--- config.mk ---
export PLATFORM = ihp-sg13g2
export DESIGN_NAME = muldiv_unit
export DESIGN_NICKNAME = d
export VERILOG_FILES = /design/src/rtl/muldiv_unit.sv
export SDC_FILE = /design/constraint.sdc
export NUM_CORES = 1
export LEC_CHECK = 0
export ABC_AREA = 1
export BUFFER_PORTS_ARGS = -buffer_cell sg13g2_buf_4
export CORE_MARGIN = 24
export CORE_UTILIZATION = 60
export CTS_CLUSTER_DIAMETER = 80
export DETAILED_ROUTE_END_ITERATION = 16
export PLACE_DENSITY = 0.8
export SETUP_SLACK_MARGIN = 0.2
export SLEW_MARGIN = 15
export SYNTH_ARGS = -nofsm -noshare
export SYNTH_HDL_FRONTEND = slang
export SYNTH_SLANG_ARGS = --single-unit
--- constraint.sdc ---
create_clock -name clk -period 4.46 [get_ports clk]
set_clock_uncertainty 0.2 [all_clocks]
set_input_delay 0.446 -clock clk [delete_from_list [all_inputs] [get_ports clk]]
set_output_delay 0.446 -clock clk [all_outputs]
set_load 0.005 [all_outputs]
--- src/rtl/muldiv_unit.sv ---
// muldiv_unit: multi-cycle multiply/divide unit that owns the HI/LO pair.
//   mult/multu use shift-add and div/divu use restoring division, one bit per clock.
//   Signed operations run on magnitudes. The sign is corrected on the final edge.
//   Optional feature macro: MULDIV_EARLY_OUT_EN. When it is defined, a multiply
//   finishes once the remaining multiplier bits are all zero.
module muldiv_unit #(
   parameter int unsigned dataWidth = 32
) (
   input  logic                 clk,
   input  logic                 rst_n,
   input  logic                 Start,
   input  logic [1:0]           Op,
   input  logic [dataWidth-1:0] SrcA,
   input  logic [dataWidth-1:0] SrcB,
   output logic                 Busy,
   output logic                 Done,
   output logic                 DivByZero,
   output logic [dataWidth-1:0] HI,
   output logic [dataWidth-1:0] LO
);

   localparam int unsigned W  = dataWidth;
   localparam int unsigned CW = $clog2(dataWidth + 1);

   typedef enum logic [1:0] {IDLE, RUN, DONE} state_t;

   state_t          state, state_nxt;
   logic [CW-1:0]   count;
   logic            is_div;     // latched Op[1]
   logic            res_neg;    // product / quotient must be negated
   logic            rem_neg;    // remainder takes the dividend's sign
   logic [2*W-1:0]  acc;        // mult: running product; div: {remainder, quotient}
   logic [2*W-1:0]  mcand;      // mult: multiplicand, shifted left each step
   logic [W-1:0]    mplier;     // mult: multiplier, shifted right; div: divisor

   logic            accept, last_iter, op_signed, div_zero;
   logic [W-1:0]    a_mag, b_mag;
   logic [W:0]      part_rem;
   logic [W-1:0]    sub_rem, quo_fix, rem_fix;
   logic [2*W-1:0]  prod_fix;

   // Operand conditioning, the divide step and the final sign correction
   always_comb begin
      op_signed = ~Op[0];
      a_mag     = (op_signed && SrcA[W-1]) ? -SrcA : SrcA;
      b_mag     = (op_signed && SrcB[W-1]) ? -SrcB : SrcB;
      // The partial remainder is {rem, next dividend bit}. The low W bits of the
      // difference are exact whenever the subtraction is taken.
      part_rem  = acc[2*W-1:W-1];
      sub_rem   = part_rem[W-1:0] - mplier;
      div_zero  = (mplier == '0);
      prod_fix  = res_neg ? -acc : acc;
      quo_fix   = res_neg ? -acc[W-1:0] : acc[W-1:0];
      rem_fix   = rem_neg ? -acc[2*W-1:W] : acc[2*W-1:W];
`ifdef MULDIV_EARLY_OUT_EN
      last_iter = (count == CW'(W)) || (!is_div && (count != '0) && (mplier == '0));
`else
      last_iter = (count == CW'(W));
`endif
   end

   // Next-state logic and Start acceptance
   always_comb begin
      state_nxt = state;
      accept    = 1'b0;
      case (state)
         IDLE: begin
            if (Start) begin
               accept    = 1'b1;
               state_nxt = RUN;
            end
         end
         RUN: begin
            if (last_iter) state_nxt = DONE;
         end
         DONE: begin
            if (Start) begin
               accept    = 1'b1;
               state_nxt = RUN;
            end else begin
               state_nxt = IDLE;
            end
         end
         default: state_nxt = IDLE;
      endcase
   end

   // State register
   always_ff @(posedge clk or negedge rst_n) begin
      if (!rst_n) state <= IDLE;
      else        state <= state_nxt;
   end

   // Operand latch, iteration datapath and HI/LO write-back
   always_ff @(posedge clk or negedge rst_n) begin
      if (!rst_n) begin
         count     <= '0;
         is_div    <= 1'b0;
         res_neg   <= 1'b0;
         rem_neg   <= 1'b0;
         acc       <= '0;
         mcand     <= '0;
         mplier    <= '0;
         DivByZero <= 1'b0;
         HI        <= '0;
         LO        <= '0;
      end else if (accept) begin
         count     <= '0;
         is_div    <= Op[1];
         res_neg   <= op_signed & (SrcA[W-1] ^ SrcB[W-1]);
         rem_neg   <= op_signed & SrcA[W-1];
         acc       <= Op[1] ? {{W{1'b0}}, a_mag} : '0;
         mcand     <= {{W{1'b0}}, a_mag};
         mplier    <= b_mag;
         DivByZero <= 1'b0;
      end else if (state == RUN) begin
         if (!last_iter) begin
            count <= count + CW'(1);
            if (is_div) begin
               if (part_rem >= {1'b0, mplier})
                  acc <= {sub_rem, acc[W-2:0], 1'b1};
               else
                  acc <= {acc[2*W-2:0], 1'b0};
            end else begin
               if (mplier[0]) acc <= acc + mcand;
               mcand  <= {mcand[2*W-2:0], 1'b0};
               mplier <= {1'b0, mplier[W-1:1]};
            end
         end else begin
            DivByZero <= is_div & div_zero;
            if (!is_div) begin
               HI <= prod_fix[2*W-1:W];
               LO <= prod_fix[W-1:0];
            end else if (div_zero) begin
               // Dividing by zero leaves the raw dividend in the remainder half.
               // Restoring its sign gives back SrcA unmodified.
               HI <= rem_fix;
               LO <= '1;
            end else begin
               HI <= rem_fix;
               LO <= quo_fix;
            end
         end
      end else if (state == DONE) begin
         DivByZero <= 1'b0;
      end
   end

   assign Busy = (state == RUN);
   assign Done = (state == DONE);

endmodule

==> impl_metrics.json <==
{
  "finalPower_mw": 13.1,
  "synth_area_um2": 32900,
  "synth.avg_cell_area_um2": 12.1,
  "cts_buffers": 40,
  "fmax_mhz": 243,
  "ir_drop_mv": 9.86,
  "drc_errors": 0,
  "cts.clk_slew.worst_paths_ps": 30,
  "fin_cells": 2954,
  "p_per_area_nw_per_um2": 358,
  "tightestPinTransition_ps": 520,
  "synth-xor-area-share_pct": 5.56,
  "dpl_worst_slack_ps": 211,
  "dp_hpwl_mm": 63.9,
  "critical_path_class": "reg2reg",
  "tap_cells": 0,
  "antenna_found_initial": 0,
  "final_common_cell": "nand2_1",
  "yosysTopAreaCell": "dfrbpq_1",
  "max_stage_delay_ps": 220,
  "core-area_um2": 53900,
  "min_from": "LO[26]",
  "synthTopCellsByArea": "dfrbpq_1 (35%), nand2_1 (8.8%), a21oi_1 (8.4%), nor2_1 (7.2%), o21ai_1 (6.4%)",
  "place_area_um2": 34400,
  "period_share_pct": 92.2,
  "outcome": "complete, no violations",
  "utilization_pct": 68.0,
  "r2r_slack_ps": 350,
  "finalNetCount": 3019,
  "drv_slew": 0,
  "synth_compound_area_share_pct": 19.8,
  "cts.path.max_buffers": 3,
  "initial_core_util_pct": 61.0,
  "r2r-start": "acc[1]",
  "htree_levels": 3,
  "ys_ff_latch": 236,
  "min_path_cells": 2,
  "layout_common_cells": "nand2_1 (389), inv_1 (349), nor2_1 (327), a21oi_1 (304), buf_1 (246)",
  "place_inst": 2846,
  "grt_overflow_total": 0,
  "clk-insertion-delay-late_ps": 300,
  "crit_path_start": "acc[1]",
  "drt-initial-drc-count": 1535,
  "max-cap-violations": 0,
  "rsz0062_at_grt": "no",
  "wl_per_cell_um": 26.9,
  "p_leak_nw": 1280,
  "crit_arrival_ps": 4080,
  "p_int_mw": 7.92,
  "p_switching_mw": 5.22,
  "min_path_type": "reg2reg",
  "num_vias": 19100,
  "drive_gt1_share_pct": 9.82,
  "die-area_um2": 79600,
  "crit_path_start_kind": "flop",
  "via_per_inst": 6.48,
  "slew_headroom_pct": 79.2,
  "root_buffer": "buf_8",
  "grt_usage_pct": 12.6,
  "grt_pass1_vias": 17800,
  "seq_area_frac_synth_pct": 35.2,
  "muxShareOfSynthArea_pct": 0.0552,
  "antenna_cells": 0,
  "pin_count": 136,
  "fin_area_um2": 36700,
  "cp_max_fo": 6,
  "place_congestion": 0.537,
  "die_h_um": 282,
  "synth_comb_area_leader": "simple AND/OR/NAND/NOR gates",
  "power.share.switching_pct": 39.7,
  "yosys.area.top_type_share_pct": 35.2,
  "setup_viol": 0,
  "grt_max_degree": 9,
  "rr_worst_depth": 44,
  "hold_viol": 0,
  "area_growth_syn_to_layout_pct": 11.6,
  "pwr-share-seq_pct": 37.9,
  "rows": 61,
  "end_kind": "flop",
  "drv_fanout": 0,
  "io_buffers": 135,
  "wirelength_mm": 79.4,
  "fin_crit_ps": 4110,
  "syn-instance-count": 2710,
  "finalWorstSetupSlack_ps": 347,
  "setup-tns-final_ps": 0,
  "power_frac_clock_pct": 14.3,
  "cpMostUsedCell": "nor2_2",
  "cts.sinks": 236,
  "synth_cell_types": 37,
  "detail-route-antenna-nets": 0,
  "cp_slowest_cell": "dfrbpq_2",
  "combPwrFrac_pct": 47.8,
  "die_w_um": 282,
  "syn-num-nets": 2779,
  "synthSimpleGateAreaFrac_pct": 27.4,
  "dr.pass1.iters": 5,
  "cts_tree": "built",
  "hold_ws_ps": 96.9,
  "ys_warn_count": 1,
  "crit_required_ps": 4430,
  "grt_first_pass_wirelength_mm": 121
}
[worst paths after layout]
check,end
min,LO[26]
min in group asynchronous,mcand[52]
max reg2reg,HI[16]
max,HI[16]
max in group asynchronous,acc[21]
min reg2reg,LO[26]
[synth_stat cells (all sizes together)]
library cell,n
xnor2,105
nand3b,36
buf,189
nor3,45
mux2,1
or2,4
a21o,7
a22oi,99
nor2,353
o21ai,233
a21oi,316
inv,377
a221oi,21
xor2,21
nor2b,42
nand3,127
or3,1
and2,8
nand4,10
dlygate4sd2,1
dfrbpq,236
nand2,414
nand2b,41
nor4,14
and3,9
[timing repair]
item                                    CTS  global route
endpoints found under the setup margin    2            62
gates resized for setup                   1            25
setup buffers                             3            59
pin swaps                                 0            23
hold buffers                              0             0
[area by class of cell]
cell class                      count  area [um^2]
Multi-Input combinational cell   1907        17400
Sequential cell                   236        11600
Clock buffer                       43         1710
Fill cell                        2749        17200
Timing Repair Buffer              388         3830
Inverter                          377         2140
Clock inverter                      3         21.8
[cell families (layout without fill, tap and decap cells)]
family	Yosys count	after routing
flip-flops	236	236
buffers and inverters	567	811
AO/OA/AOI/OAI	676	676
XOR/XNOR	126	126
AND/OR/NAND/NOR	1104	1104
multiplexers	1	1
[metal layers]
| layer | GRT usage [%] | vias up | wire length, um |
|---|---|---|---|
| Metal1 | - | 9471 | - |
| Metal2 | 29.9 | 8717 | 37400 |
| Metal3 | 20.7 | 934 | 35600 |
| Metal4 | 0.544 | 26 | 6000 |
| Metal5 | 0.111 | - | 359 |
[state kept, by name, summed over array words and instances, names as in the netlist]
name and flops:
DivByZero 1, HI 32, LO 32, acc 64
count 6, is_div 1, mcand 64, mplier 32
rem_neg 1, res_neg 1, state 2
[worst max-delay path: cells and delay by family (launching register included)]
kind | cells | cell delay [ps]
flip-flops | 1 | 220
AO/OA/AOI/OAI | 2 | 160
AND/OR/NAND/NOR | 33 | 2960
XOR/XNOR | 1 | 110
buffers and inverters | 8 | 330
[power groups by stage]
stage / Clock [mW] / Sequential, mW / Combinational [mW]
finish: 1.88 / 4.98 / 6.28
detailed placement: 0 / 4.97 / 6.00
floorplan: 0 / 4.52 / 4.78
CTS: 1.88 / 4.96 / 6.05
global route: 1.96 / 5.07 / 6.94
global placement: 0 / 4.95 / 5.84
No activity file was read; power rests on OpenSTA's default activity.
